`src/rtl/param_data_memory_if.sv`:
```
// ---------------------------------------------------------------------------
// param_data_memory_if
//
// Bus bundle between a datapath (master) and param_data_memory (slave).
//
// Signals:
//   MemWrite  master->slave  write request, sampled at the rising edge
//   MemRead   master->slave  read request, sampled at the rising edge
//   Address   master->slave  word address (ADDR_WIDTH bits)
//   WriteData master->slave  write data (DATA_WIDTH bits)
//   ReadData  slave->master  registered read data
//   ReadValid slave->master  one-cycle strobe, ReadData updated by a read
//   Busy      slave->master  high during reset and the init sweep
//   AddrError slave->master  one-cycle strobe, request had Address >= DEPTH
// ---------------------------------------------------------------------------
interface param_data_memory_if #(
    parameter int DATA_WIDTH = 8,
    parameter int ADDR_WIDTH = 8
);
    logic                  MemWrite;
    logic                  MemRead;
    logic [ADDR_WIDTH-1:0] Address;
    logic [DATA_WIDTH-1:0] WriteData;
    logic [DATA_WIDTH-1:0] ReadData;
    logic                  ReadValid;
    logic                  Busy;
    logic                  AddrError;

    modport master (
        output MemWrite, MemRead, Address, WriteData,
        input  ReadData, ReadValid, Busy, AddrError
    );

    modport slave (
        input  MemWrite, MemRead, Address, WriteData,
        output ReadData, ReadValid, Busy, AddrError
    );
endinterface

```
`src/rtl/param_data_memory.sv`:
```
// ---------------------------------------------------------------------------
// param_data_memory
//
// Parametrised data memory for the datapath. Reads are registered and come
// back one cycle later with a ReadValid strobe; writes land on the sampling
// edge. After reset an INIT state sweeps the array one word per edge while
// Busy is high, then RUN accepts requests. Addresses >= DEPTH are flagged
// with AddrError instead of aliasing onto real words.
//
// Ports:
//   CLK    input  single clock, rising edge
//   reset  input  synchronous, active-high reset
//   bus    slave  modport of param_data_memory_if (requests and responses)
//
// Parameters: DATA_WIDTH (word width), ADDR_WIDTH (address width),
//             DEPTH (word count, even, 2 .. 2**ADDR_WIDTH).
//
// Build option: define DMEM_INIT_PATTERN_EN to fill the array with a ramp
// (lower half) and negated ramp (upper half) during the sweep; otherwise the
// sweep writes zeros. Sweep timing is the same either way.
// ---------------------------------------------------------------------------
module param_data_memory #(
    parameter int DATA_WIDTH = 8,
    parameter int ADDR_WIDTH = 8,
    parameter int DEPTH      = 32
) (
    input logic                CLK,
    input logic                reset,
    param_data_memory_if.slave bus
);
    localparam int IDX_WIDTH = (DEPTH > 2) ? $clog2(DEPTH) : 1;
    localparam int AEXT_WIDTH = ADDR_WIDTH + 1;
    localparam logic [IDX_WIDTH-1:0]  LAST_IDX  = IDX_WIDTH'(DEPTH - 1);
    localparam logic [AEXT_WIDTH-1:0] DEPTH_EXT = AEXT_WIDTH'(DEPTH);

    typedef enum logic {
        INIT,
        RUN
    } state_t;

    state_t                state;
    logic [IDX_WIDTH-1:0]  sweepIdx;
    logic [DATA_WIDTH-1:0] mem [DEPTH];

    logic                  inRange;
    logic [IDX_WIDTH-1:0]  wordAddr;
    logic [DATA_WIDTH-1:0] initWord;
    logic                  memWe;
    logic [IDX_WIDTH-1:0]  memWAddr;
    logic [DATA_WIDTH-1:0] memWData;

    // The extra leading bit lets DEPTH == 2**ADDR_WIDTH compare correctly.
    assign inRange  = {1'b0, bus.Address} < DEPTH_EXT;
    assign wordAddr = bus.Address[IDX_WIDTH-1:0];

`ifdef DMEM_INIT_PATTERN_EN
    localparam logic [IDX_WIDTH-1:0] HALF_IDX = IDX_WIDTH'(DEPTH / 2);

    // Lower half holds its own index, upper half holds the negated offset
    // from the midpoint, wrapped to the word width.
    always_comb begin
        initWord = DATA_WIDTH'(sweepIdx);
        if (sweepIdx >= HALF_IDX) begin
            initWord = DATA_WIDTH'(0) - DATA_WIDTH'(sweepIdx - HALF_IDX);
        end
    end
`else
    assign initWord = '0;
`endif

    // Single write port shared by the sweep and accepted writes. Nothing is
    // written on a reset edge, and out-of-range writes never reach the array.
    always_comb begin
        memWe    = 1'b0;
        memWAddr = sweepIdx;
        memWData = initWord;
        if (!reset) begin
            if (state == INIT) begin
                memWe = 1'b1;
            end else begin
                memWe    = bus.MemWrite && inRange;
                memWAddr = wordAddr;
                memWData = bus.WriteData;
            end
        end
    end

    // Array storage kept free of reset so it maps onto plain RAM.
    always_ff @(posedge CLK) begin
        if (memWe) begin
            mem[memWAddr] <= memWData;
        end
    end

    // Control FSM with registered outputs. Reads sample the array before the
    // write port updates it, which gives read-before-write on a same-address
    // read+write. Requests during INIT are dropped without any strobe.
    always_ff @(posedge CLK) begin
        if (reset) begin
            state         <= INIT;
            sweepIdx      <= '0;
            bus.ReadData  <= '0;
            bus.ReadValid <= 1'b0;
            bus.AddrError <= 1'b0;
            bus.Busy      <= 1'b1;
        end else if (state == INIT) begin
            bus.ReadValid <= 1'b0;
            bus.AddrError <= 1'b0;
            if (sweepIdx == LAST_IDX) begin
                state    <= RUN;
                sweepIdx <= '0;
                bus.Busy <= 1'b0;
            end else begin
                sweepIdx <= sweepIdx + 1'b1;
                bus.Busy <= 1'b1;
            end
        end else begin
            bus.Busy      <= 1'b0;
            bus.ReadValid <= bus.MemRead;
            bus.AddrError <= (bus.MemRead || bus.MemWrite) && !inRange;
            if (bus.MemRead) begin
                bus.ReadData <= inRange ? mem[wordAddr] : '0;
            end
        end
    end
endmodule

```
`src/flat_wrapper.sv`:
```
// flat-port wrapper written by rule: the top's interface ports become plain ports
module param_data_memory_flat 
#(
    parameter int DATA_WIDTH = 8,
    parameter int ADDR_WIDTH = 8,
    parameter int DEPTH      = 32
)
  (CLK, reset, bus_MemWrite, bus_MemRead, bus_Address, bus_WriteData, bus_ReadData, bus_ReadValid, bus_Busy, bus_AddrError);
  param_data_memory_if #(.DATA_WIDTH(DATA_WIDTH), .ADDR_WIDTH(ADDR_WIDTH)) bus_i ();
  input logic CLK;
  input logic reset;
  input wire logic [$bits(bus_i.MemWrite)-1:0] bus_MemWrite;
  input wire logic [$bits(bus_i.MemRead)-1:0] bus_MemRead;
  input wire logic [$bits(bus_i.Address)-1:0] bus_Address;
  input wire logic [$bits(bus_i.WriteData)-1:0] bus_WriteData;
  output wire logic [$bits(bus_i.ReadData)-1:0] bus_ReadData;
  output wire logic [$bits(bus_i.ReadValid)-1:0] bus_ReadValid;
  output wire logic [$bits(bus_i.Busy)-1:0] bus_Busy;
  output wire logic [$bits(bus_i.AddrError)-1:0] bus_AddrError;
  assign bus_i.MemWrite = bus_MemWrite;
  assign bus_i.MemRead = bus_MemRead;
  assign bus_i.Address = bus_Address;
  assign bus_i.WriteData = bus_WriteData;
  assign bus_ReadData = bus_i.ReadData;
  assign bus_ReadValid = bus_i.ReadValid;
  assign bus_Busy = bus_i.Busy;
  assign bus_AddrError = bus_i.AddrError;
  param_data_memory #(.DATA_WIDTH(DATA_WIDTH), .ADDR_WIDTH(ADDR_WIDTH), .DEPTH(DEPTH)) u_core (.CLK(CLK), .reset(reset), .bus(bus_i));
endmodule
```
`config.mk`:
```
export PLATFORM = asap7
export DESIGN_NAME = param_data_memory_flat
export DESIGN_NICKNAME = d
export VERILOG_FILES = /design/src/rtl/param_data_memory_if.sv /design/src/rtl/param_data_memory.sv /design/src/flat_wrapper.sv
export SDC_FILE = /design/constraint.sdc
export NUM_CORES = 1
export LEC_CHECK = 0
export ABC_AREA = 1
export ABC_CLOCK_PERIOD_IN_PS = 490
export BUFFER_PORTS_ARGS = -buffer_cell BUFx2_ASAP7_75t_R
export CORE_MARGIN = 1
export CORE_UTILIZATION = 45
export CORNER = TC
export DETAILED_ROUTE_END_ITERATION = 7
export GPL_TIMING_DRIVEN = 0
export PLACE_DENSITY = 0.6
export SETUP_SLACK_MARGIN = 40.0
export SLEW_MARGIN = 40
export SYNTH_ARGS = -nofsm -noshare
export SYNTH_HDL_FRONTEND = slang
export SYNTH_SLANG_ARGS = --single-unit
```
`constraint.sdc`:
```
# times in ps, capacitances in fF
create_clock -name CLK -period 490 [get_ports CLK]
set_clock_uncertainty 10 [all_clocks]
set_input_delay 98 -clock CLK [delete_from_list [all_inputs] [get_ports CLK]]
set_output_delay 98 -clock CLK [all_outputs]
set_load 5 [all_outputs]
```
==> impl_metrics.env, run 1 <==
export IMPL_outcome="completed"
export IMPL_fmax_mhz=2290
export IMPL_wl_m4_um=578
export IMPL_layout_min_cycle_time_ps=438
export IMPL_routed_wirelength_um=6080
export IMPL_pwr_density_cell_nw_per_um2=5870
export IMPL_yosys_top_cells_count="OAI21x1 (553), DFFHQNx1 (273), INVx1 (239)"
export IMPL_synth_compound_area_frac=0.393
export IMPL_worstSetupStartpointType="flop"
export IMPL_synth_cells=1730
export IMPL_gp_congestion=0.614
export IMPL_grt_pass1_wl_um=8660
export IMPL_syn_area_per_cell_um2=0.128
export IMPL_final_nets=1797
export IMPL_worst_slack_ps=52.4
export IMPL_synth_comb_area_leader="compound AO/OA/AOI/OAI gates"
export IMPL_post_cts_resized=0
export IMPL_synth_seq_area_share=0.360
export IMPL_die_h_um=24.2
export IMPL_cts_tree="built"
export IMPL_synth_largest_area_cell="DFFHQNx1"
export IMPL_synth_simple_area_share=0.138
export IMPL_setup_violations=0
export IMPL_coreArea_um2=483
export IMPL_cp_max_fo=10
export IMPL_wl_per_cell_um=3.12
export IMPL_cts_buffer_depth=3
export IMPL_p_total_mw=1.38
export IMPL_synth_fp_nets=1750
export IMPL_hp_class="primary input to flop"
export IMPL_max_cap_violations=0
export IMPL_arrival_ps=501
export IMPL_syn_area_um2=221
export IMPL_gr_total_overflow=0
export IMPL_drc=0
export IMPL_num_rows=81
export IMPL_cts_sinks=273
export IMPL_syn_to_final_growth_pct=6.51
export IMPL_final_core_util=0.487
export IMPL_ant_nets=0
export IMPL_cp_end_kind="flop"
export IMPL_yosys_top_cells_area="DFFHQNx1 (36%), OAI21x1 (29%), NOR2x1 (5.5%)"
export IMPL_ys_flop_type="DFFHQNx1"
export IMPL_ys_async_sr_fraction=0
export IMPL_clk_pin_slew_ps=17
export IMPL_synth_cell_types=28
export IMPL_max_vdd_ir_drop_mv=5.25
export IMPL_synth_xor_area_frac=0
export IMPL_fin_cells=1951
export IMPL_m3_length_um=2820
export IMPL_dieArea_um2=584
export IMPL_vias=15600
export IMPL_drtIter0Drc=189
export IMPL_path_class="flop to flop"
export IMPL_dr_pass1_iters=3
export IMPL_tns_ps=0
export IMPL_htreeDepth=1
export IMPL_crit_required_ps=553
export IMPL_hold_viol=0
export IMPL_wl_m2_um=2590
export IMPL_dp_cells=1919
export IMPL_drive_gt1_frac=0.145
export IMPL_worst_pin_slew_ps=129
export IMPL_relSlewSlack=0.598
export IMPL_clk_latency_ps=90
export IMPL_p_leak_nw=214
export IMPL_grt_max_degree=24
export IMPL_path_cells="INVx4 -> NAND2x2 -> BUFx12f -> NAND2x1 -> OA21x2 -> NOR3x1 -> NAND2x1 -> BUFx3 -> BUFx2 -> OAI21x1 -> OAI21x1"
export IMPL_slowest_stage="DFFHQNx1"
export IMPL_synth_seq_cells=273
export IMPL_synth_warnings=1
export IMPL_start_util=0.457
export IMPL_cpPeakStageDelay_ps=77
export IMPL_grt_pass1_vias=12900
export IMPL_fillers=2502
export IMPL_via_per_inst=8.01
export IMPL_cts_setup_buffers=0
export IMPL_clock_root_buffer="BUFx8"
export IMPL_drv_slew=0
export IMPL_antenna_diode_count=0
export IMPL_gr_usage_all_layers=0.124
export IMPL_synth_most_common_cell="OAI21x1"
export IMPL_cts_buffers=18
export IMPL_synth_fa_ha_area_frac=0
export IMPL_synth_top_area_share=0.360
export IMPL_die_x_um=24.2
export IMPL_finalCritPeriodShare=0.893
export IMPL_rsz0062_at_grt="no"
export IMPL_dp_hpwl_um=4510
export IMPL_post_place_ws_ps=18.9
export IMPL_cts_hold_buf=0
export IMPL_port_buffers=27
export IMPL_io_pins=31
routing by layer:
| metal | GRT usage | up-vias | share of wire |
|---|---|---|---|
| M1 | - | 5716 | - |
| M2 | 0.327 | 8906 | 0.42 |
| M3 | 0.239 | 929 | 0.46 |
| M4 | 0.0237 | 73 | 0.095 |
| M5 | 0.0169 | 0 | 0.016 |
| M6 | 0 | 0 | 0 |
| M7 | 0 | - | 0 |
per-stage QoR:
| step | hold WS [ps] | area, µm² |
|---|---|---|
| after global routing | 30.4 | 235 |
| after CTS | 31.7 | 235 |
| after global placement | 41.5 | 228 |
| final | 34.3 | 235 |
| after detailed placement | 41.7 | 228 |
| after floorplan | 39.8 | 221 |
cell type report:
class                           count  area [µm²]  share of cell area
Buffer                            146        12.7              0.0539
Clock buffer                       26        6.88              0.0292
Clock inverter                      6       0.816             0.00347
Inverter                          250        11.2              0.0476
Multi-Input combinational cell   1061         117               0.499
Sequential cell                   273        79.6               0.338
Tap cell                          162        4.72              0.0201
Timing Repair Buffer               27        1.97             0.00836
where the power goes:
part	switching (mW)	internal [mW]	leakage, nW
Sequential	0.00933	0.674	59.4
Clock	0.261	0.301	11.5
Combinational	0.0983	0.0370	143
Total	0.368	1.01	214
cells in the final DEF, fill, tap and decap left out, drive strengths merged:
master / instances
AOI211: 36
DFFHQN: 273
AND2: 4
AOI21: 102
OR3: 5
OAI22: 4
INV: 255
OR2: 17
NOR3: 1
NAND2: 116
CKINVDC: 1
OA21: 8
BUF: 199
OAI21: 553
AO21: 31
OA211: 1
NAND3: 15
NOR2: 146
AND3: 22
worst max-delay path, delay by kind of cell, from the launching register on:
kind,cells,cell delay [ps]
buffers and inverters,4,142
and+or+nand+nor,4,105
DFF,1,77
AOI/OAI and AO/OA,3,65
worst paths after layout:
| check | depth (start not counted) | slack (ps) | start | end |
|---|---|---|---|---|
| max | 11 | 52 | u_core.state$_SDFF_PP0_ | u_core.mem[4][5]$_DFFE_PP_ |
| min | 2 | 34 | bus_MemWrite | u_core.bus.AddrError$_SDFF_PP0_ |
| max reg2reg | 11 | 52 | u_core.state$_SDFF_PP0_ | u_core.mem[4][5]$_DFFE_PP_ |
| min reg2reg | 1 | 42 | u_core.mem[27][5]$_DFFE_PP_ | u_core.mem[27][5]$_DFFE_PP_ |
kinds of logic (layout without fill, tap and decap cells):
kind of cell	count (synthesis)	count (layout)
buffers and inverters	396	455
AOI/OAI and AO/OA	735	735
and+or+nand+nor	326	326
DFF	273	273
state kept, by name (all words and copies together) (netlist names):
signal                flops
u_core.bus.ReadData       8
u_core.mem              256
u_core.sweepIdx           5
u_core.bus.Busy           1
u_core.bus.ReadValid      1
u_core.state              1
u_core.bus.AddrError      1
No activity file was read; power rests on OpenSTA's default activity.
==> run 2: changes to the inputs <==
--- a/config.mk
+++ b/config.mk
@@ -5,7 +5,6 @@
 export SDC_FILE = /design/constraint.sdc
 export NUM_CORES = 1
 export LEC_CHECK = 0
-export ABC_AREA = 1
 export ABC_CLOCK_PERIOD_IN_PS = 490
 export BUFFER_PORTS_ARGS = -buffer_cell BUFx2_ASAP7_75t_R
 export CORE_MARGIN = 1
==> run 2 against run 1 <==
Net effect: critical path depth down 2; combinational power up 63%; setup slack gained 23 ps; cell area fell by 12%; via count decreased by 11%; power increased by 16%; sequential power is 17% higher; area after synthesis decreased by 14%; wire length shrank 9.7%; sequential share of layout area rose by 4.8 points; clock power up 3.9%; die area is 13% lower; critical endpoint is now u_core.mem[23][5]$_DFFE_PP_; largest power group unchanged.
==> impl_metrics.env, run 2 <==
export IMPL_worstPathBufferInverterCount=3
export IMPL_combPwrFrac=0.137
export IMPL_seqPwrFrac=0.498
export IMPL_io_pins=31
export IMPL_timing_rr_start="u_core.state$_SDFF_PP0_"
export IMPL_cp_top_family="simple AND/OR/NAND/NOR gates"
export IMPL_vias=13900
export IMPL_grt_pass1_vias=11900
export IMPL_post_place_ws_ps=48.8
export IMPL_layout_min_cycle_time_ps=414
export IMPL_drtIter0Drc=349
export IMPL_ys_flop_type="DFFHQNx1"
export IMPL_crit_required_ps=565
export IMPL_routed_wirelength_um=5500
export IMPL_synth_seq_cells=273
export IMPL_worst_slack_ps=75.8
export IMPL_drc=0
export IMPL_slowest_stage="DFFHQNx1"
export IMPL_cts_hold_buf=0
export IMPL_path_cells="NOR2x1 -> AO21x1 -> OR4x1 -> BUFx6f -> OR3x1 -> BUFx6f -> BUFx6f -> NAND2x1 -> OA21x2"
export IMPL_finalCritPeriodShare=0.845
export IMPL_switching_share=0.242
export IMPL_wl_per_cell_um=3.17
export IMPL_gp_congestion=0.641
export IMPL_hp_start="bus_MemRead"
export IMPL_cts_tree="built"
export IMPL_clk_latency_ps=101
export IMPL_cpMostUsedCell="BUFx6f"
export IMPL_synth_warnings=1
export IMPL_largest_reg_flops=256
export IMPL_fmax_mhz=2410
export IMPL_post_cts_resized=0
export IMPL_top_regs="u_core.mem x256, u_core.bus.ReadData x8, u_core.sweepIdx x5"
export IMPL_synth_cell_types=29
export IMPL_gr_total_overflow=0
export IMPL_holdPathStages=2
export IMPL_synth_top_area_share=0.418
export IMPL_clk_pin_slew_ps=15
export IMPL_syn_to_final_growth_pct=8.10
export IMPL_stdcell_area_um2=206
export IMPL_synth_cells=1491
export IMPL_final_common_cell="NAND2x1"
export IMPL_regMostFlops="u_core.mem"
export IMPL_setup_violations=0
export IMPL_switchingPower_mw=0.387
export IMPL_holdPathEnd="u_core.bus.ReadValid$_SDFF_PP0_"
export IMPL_final_nets=1577
export IMPL_synth_fp_nets=1511
export IMPL_via_per_inst=8.05
export IMPL_synth_largest_area_cell="DFFHQNx1"
export IMPL_hp_class="primary input to flop"
export IMPL_dr_pass1_iters=4
export IMPL_ff2ff_setup_slack_ps=76
export IMPL_htreeDepth=2
export IMPL_grt_max_degree=12
export IMPL_clock_root_buffer="BUFx4"
export IMPL_p_total_mw=1.60
export IMPL_antenna_diode_count=0
export IMPL_seq_area_um2=79.6
export IMPL_yosys_top_cells_area="DFFHQNx1 (42%), NAND2x1 (17%), OA21x2 (13%)"
export IMPL_synth_most_common_cell="NAND2x1"
export IMPL_yosys_top_cells_count="NAND2x1 (368), DFFHQNx1 (273), OA21x2 (247)"
export IMPL_p_clk_frac=0.365
export IMPL_outcome="completed"
export IMPL_cts_setup_buffers=0
export IMPL_dp_hpwl_um=3880
export IMPL_die_x_um=22.6
export IMPL_dp_cells=1669
export IMPL_cpPeakStageDelay_ps=78
export IMPL_layout_common_cells="NAND2x1 (368), DFFHQNx1 (273), OA21x2 (247)"
export IMPL_cts_buffers=36
export IMPL_p_leak_nw=208
export IMPL_synth_seq_area_share=0.418
export IMPL_rr_worst_depth=9
export IMPL_ant_nets=0
export IMPL_coreArea_um2=416
export IMPL_die_h_um=22.6
export IMPL_cp_max_fo=10
export IMPL_drv_slew=0
export IMPL_cp_end_kind="flop"
export IMPL_syn_area_um2=191
export IMPL_max_vdd_ir_drop_mv=2.94
export IMPL_cts_sinks=273
export IMPL_num_rows=75
export IMPL_rr_endpoint="u_core.mem[23][5]$_DFFE_PP_"
export IMPL_fin_cells=1731
export IMPL_tns_ps=0
export IMPL_multi_input_area_um2=94.6
export IMPL_worstSetupStartpointType="flop"
export IMPL_rsz0062_at_grt="no"
export IMPL_path_class="flop to flop"
export IMPL_pwr_density_cell_nw_per_um2=7770
export IMPL_relSlewSlack=0.694
export IMPL_fillers=2243
export IMPL_worst_pin_slew_ps=97.9
export IMPL_placedInstanceArea_um2=197
export IMPL_start_util=0.459
export IMPL_grt_pass1_wl_um=7700
export IMPL_hold_viol=0
export IMPL_port_buffers=28
export IMPL_p_int_mw=1.21
export IMPL_cts_buffer_depth=3
export IMPL_ys_async_sr_fraction=0
export IMPL_arrival_ps=489
export IMPL_max_cap_violations=0
export IMPL_drive_gt1_frac=0.412
export IMPL_dieArea_um2=510
export IMPL_syn_area_per_cell_um2=0.128
export IMPL_gr_usage_all_layers=0.129
## run 2: cell count changes in the layout (fill, tap and decap cells not counted), moves of 98 or more
cell / before / now
NAND2x1: 112 / 368
NOR2x1: 138 / 12
AOI21x1: 102 / 4
OA21x2: 8 / 247
INVx1: 239 / 111
OAI21x1: 553 / 29
## run 2: worst max-delay path by stage
stage                                  startpoint  slack [ps]                     endpoint  cells after the start
after detailed placement                    reset          49  u_core.mem[23][5]$_DFFE_PP_                     11
after global routing      u_core.state$_SDFF_PP0_          72  u_core.mem[26][6]$_DFFE_PP_                      8
after floorplan                    bus_Address[1]         113  u_core.mem[23][5]$_DFFE_PP_                     10
final                     u_core.state$_SDFF_PP0_          76  u_core.mem[23][5]$_DFFE_PP_                      9
after CTS                 u_core.state$_SDFF_PP0_          84  u_core.mem[23][5]$_DFFE_PP_                      9
after global placement                      reset          50   u_core.mem[7][6]$_DFFE_PP_                     11
## run 2: layout make-up
class,count,share of cell area
clock buffers,59,0.0427
well taps,150,0.0212
clock inverters,3,0.00106
multi-input cells,971,0.459
plain buffers,136,0.0560
repair buffers,28,0.00991
flip-flops and latches,273,0.386
inverters,111,0.0236
## run 2: metrics by stage
stage               utilization  hold slack, ps
global route              0.496           0.867
detailed placement        0.474            42.1
floorplan                     -            39.8
finish                    0.496            8.06
CTS                       0.496            3.70
global placement          0.474            41.9
## run 2: per-layer routing
| metal | wire length, µm | GRT usage | part of all wire |
|---|---|---|---|
| M2 | 2240 | 0.314 | 0.41 |
| M3 | 2550 | 0.251 | 0.46 |
| M4 | 525 | 0.0356 | 0.096 |
| M5 | 171 | 0.0274 | 0.031 |
| M6 | 2 | 0 | 0.00036 |
| M7 | 0 | 0 | 0 |
## run 2: power groups by stage
stage          combinational, mW  sequential [mW]  clock (mW)
2_1_floorplan              0.184            0.813           0
3_3_place_gp               0.216            0.817           0
3_5_place_dp               0.216            0.817           0
4_1_cts                    0.217            0.797       0.587
5_1_grt                    0.228            0.799       0.610
6_report                   0.220            0.797       0.584
## run 2: cells by family after synthesis
logic type | Yosys count | share of synthesized area
xor gates and xnor gates | 2 | 0.00168
AOI/OAI and AO/OA | 452 | 0.255
buffers and inverters | 247 | 0.0860
DFF | 273 | 0.418
and+or+nand+nor | 517 | 0.239
==> run 3: changes to the inputs <==
--- a/config.mk
+++ b/config.mk
@@ -5,14 +5,14 @@
 export SDC_FILE = /design/constraint.sdc
 export NUM_CORES = 1
 export LEC_CHECK = 0
-export ABC_CLOCK_PERIOD_IN_PS = 490
+export ABC_CLOCK_PERIOD_IN_PS = 370
 export BUFFER_PORTS_ARGS = -buffer_cell BUFx2_ASAP7_75t_R
 export CORE_MARGIN = 1
 export CORE_UTILIZATION = 45
 export CORNER = TC
 export DETAILED_ROUTE_END_ITERATION = 7
 export GPL_TIMING_DRIVEN = 0
-export PLACE_DENSITY = 0.6
+export PLACE_DENSITY = 0.62
 export SETUP_SLACK_MARGIN = 40.0
 export SLEW_MARGIN = 40
 export SYNTH_ARGS = -nofsm -noshare
==> constraint.sdc (replaced) <==
# times in ps, capacitances in fF
create_clock -name CLK -period 370 [get_ports CLK]
set_clock_uncertainty 10 [all_clocks]
set_input_delay 74 -clock CLK [delete_from_list [all_inputs] [get_ports CLK]]
set_output_delay 74 -clock CLK [all_outputs]
set_load 5 [all_outputs]
==> run 3 against run 2 <==
Net effect: cell area up 12%; setup slack worse by 64 ps; critical path depth unchanged; power up 33%; register-to-register slack worse by 64 ps; maximum frequency up 16%; sequential power up 34%; flip-flop and latch count unchanged; die area unchanged; hold slack better by 5.9 ps.
==> impl_metrics.env, run 3 (synthesized netlist as in run 2, its figures left out) <==
export IMPL_outcome="completed"
export IMPL_grtUsagem4=0.0412
export IMPL_final_core_util=0.558
export IMPL_wl_per_cell_um=3.13
export IMPL_grt_pass1_wl_um=8040
export IMPL_worstSetupStartpointType="flop"
export IMPL_syn_to_final_growth_pct=21.6
export IMPL_coreArea_um2=416
export IMPL_regMostFlops="u_core.mem"
export IMPL_io_pins=31
export IMPL_grt_max_degree=12
export IMPL_dr_pass1_iters=6
export IMPL_max_cap_violations=0
export IMPL_port_buffers=28
export IMPL_hold_viol=0
export IMPL_gr_usage_m3=0.274
export IMPL_rr_worst_depth=9
export IMPL_largest_reg_flops=256
export IMPL_layout_common_cells="DFFHQNx1 (272), NAND2x1 (257), OA21x2 (247)"
export IMPL_hp_class="primary input to flop"
export IMPL_crit_required_ps=443
export IMPL_cpPeakStageDelay_ps=75
export IMPL_rsz0062_at_grt="yes"
export IMPL_pwr_density_cell_nw_per_um2=9160
export IMPL_clk_pin_slew_ps=16
export IMPL_gr_usage_m2=0.308
export IMPL_worst_pin_slew_ps=87.3
export IMPL_routed_wirelength_um=5720
export IMPL_ff2ff_setup_slack_ps=12
export IMPL_cp_top_family="simple AND/OR/NAND/NOR gates"
export IMPL_final_common_cell="DFFHQNx1"
export IMPL_path_class="flop to flop"
export IMPL_die_x_um=22.6
export IMPL_relSlewSlack=0.727
export IMPL_slowest_stage="DFFHQNx2"
export IMPL_cts_buffer_depth=3
export IMPL_gp_congestion=0.647
export IMPL_cts_sinks=273
export IMPL_finalCritPeriodShare=0.968
export IMPL_placedInstanceArea_um2=202
export IMPL_p_total_mw=2.12
export IMPL_dp_hpwl_um=3900
export IMPL_drtIter0Drc=245
export IMPL_vias=14500
export IMPL_clock_root_buffer="BUFx4"
export IMPL_p_leak_nw=275
export IMPL_dp_cells=1669
export IMPL_worstPathBufferInverterCount=3
export IMPL_drive_gt1_frac=0.520
export IMPL_max_vdd_ir_drop_mv=3.87
export IMPL_fin_cells=1828
export IMPL_fmax_mhz=2790
export IMPL_die_h_um=22.6
export IMPL_arrival_ps=431
export IMPL_stdcell_area_um2=232
export IMPL_layout_min_cycle_time_ps=358
export IMPL_final_nets=1677
export IMPL_cp_end_kind="flop"
export IMPL_via_per_inst=7.93
export IMPL_busiest_layer="M2"
export IMPL_htreeDepth=2
export IMPL_antenna_diode_count=0
export IMPL_drc=0
export IMPL_cp_max_fo=7
export IMPL_setup_violations=0
export IMPL_drv_slew=0
export IMPL_clk_latency_ps=99
export IMPL_holdPathStages=4
export IMPL_num_rows=75
export IMPL_gr_total_overflow=0
export IMPL_top_regs="u_core.mem x256, u_core.bus.ReadData x8, u_core.sweepIdx x5"
export IMPL_grt_pass1_vias=12500
export IMPL_gr_usage_all_layers=0.134
export IMPL_cts_buffers=36
export IMPL_dieArea_um2=510
export IMPL_cts_tree="built"
export IMPL_start_util=0.459
export IMPL_path_cells="OA21x2 -> AO21x1 -> OR4x2 -> BUFx6f -> OR3x1 -> BUFx6f -> BUFx12f -> NAND2x2 -> OA21x2"
export IMPL_path_depth=9
export IMPL_ant_nets=0
run 3: changes by cell type in the layout (fill, tap and decap cells not counted), moves of 4 or more:
cell / delta
BUFx2: -13
BUFx3: -10
NAND2x1: -111
BUFx4: +7
NAND2x2: +111
NOR2x2: +4
BUFx6f: +89
BUFx12f: +27
NOR2x1: -4
run 3: per-layer routing:
layer	wire, µm	up-vias	share of wire
M7	0	-	0
M6	1	0	0.00017
M5	142	2	0.025
M4	654	135	0.11
M3	2800	890	0.49
M2	2120	8175	0.37
M1	-	5300	-
run 3: through the flow:
step	hold WS (ps)	setup TNS, ps	worst slack (ps)
after floorplan	39.8	0	27.2
after global placement	41.3	-2137	-40.9
after detailed placement	42.1	-2204	-41.7
after CTS	8.68	0	14.6
after global routing	6.76	0	5.75
final	14.0	0	11.7
run 3: worst min-delay path, cell delays in order:
cell and delay (ps):
BUFx2 15, AND2x2 24, NAND2x1 13, OAI21x1 8
run 3: cell type report:
| class | count | area, µm² |
|---|---|---|
| fillers | 2179 | 184 |
| repair buffers | 128 | 15.6 |
| inverters | 111 | 4.90 |
| flip-flops and latches | 273 | 79.6 |
| multi-input cells | 971 | 102 |
| clock buffers | 58 | 8.38 |
| clock inverters | 1 | 0.350 |
| plain buffers | 136 | 17.0 |
| well taps | 150 | 4.37 |
run 3: final timing paths:
path                                   start                     endpoint
hold / removal              bus_WriteData[7]   u_core.mem[1][7]$_DFFE_PP_
setup / recovery     u_core.state$_SDFF_PP0_  u_core.mem[23][6]$_DFFE_PP_
setup reg to reg     u_core.state$_SDFF_PP0_  u_core.mem[23][6]$_DFFE_PP_
hold reg to reg   u_core.mem[1][4]$_DFFE_PP_   u_core.mem[1][4]$_DFFE_PP_
run 3: power breakdown:
part | switching [mW] | internal [mW]
logic | 0.133 | 0.179
registers | 0.0635 | 1.00
clock network | 0.328 | 0.417
total | 0.525 | 1.60
run 3: timing repair:
item	4_1_cts	5_1_grt
endpoints found under the setup margin	253	235
endpoints found under the hold margin	2	0
cloned	23	2
setup buffers	58	14
hold buffers	3	0
resized for setup	92	101
pin swaps	20	13
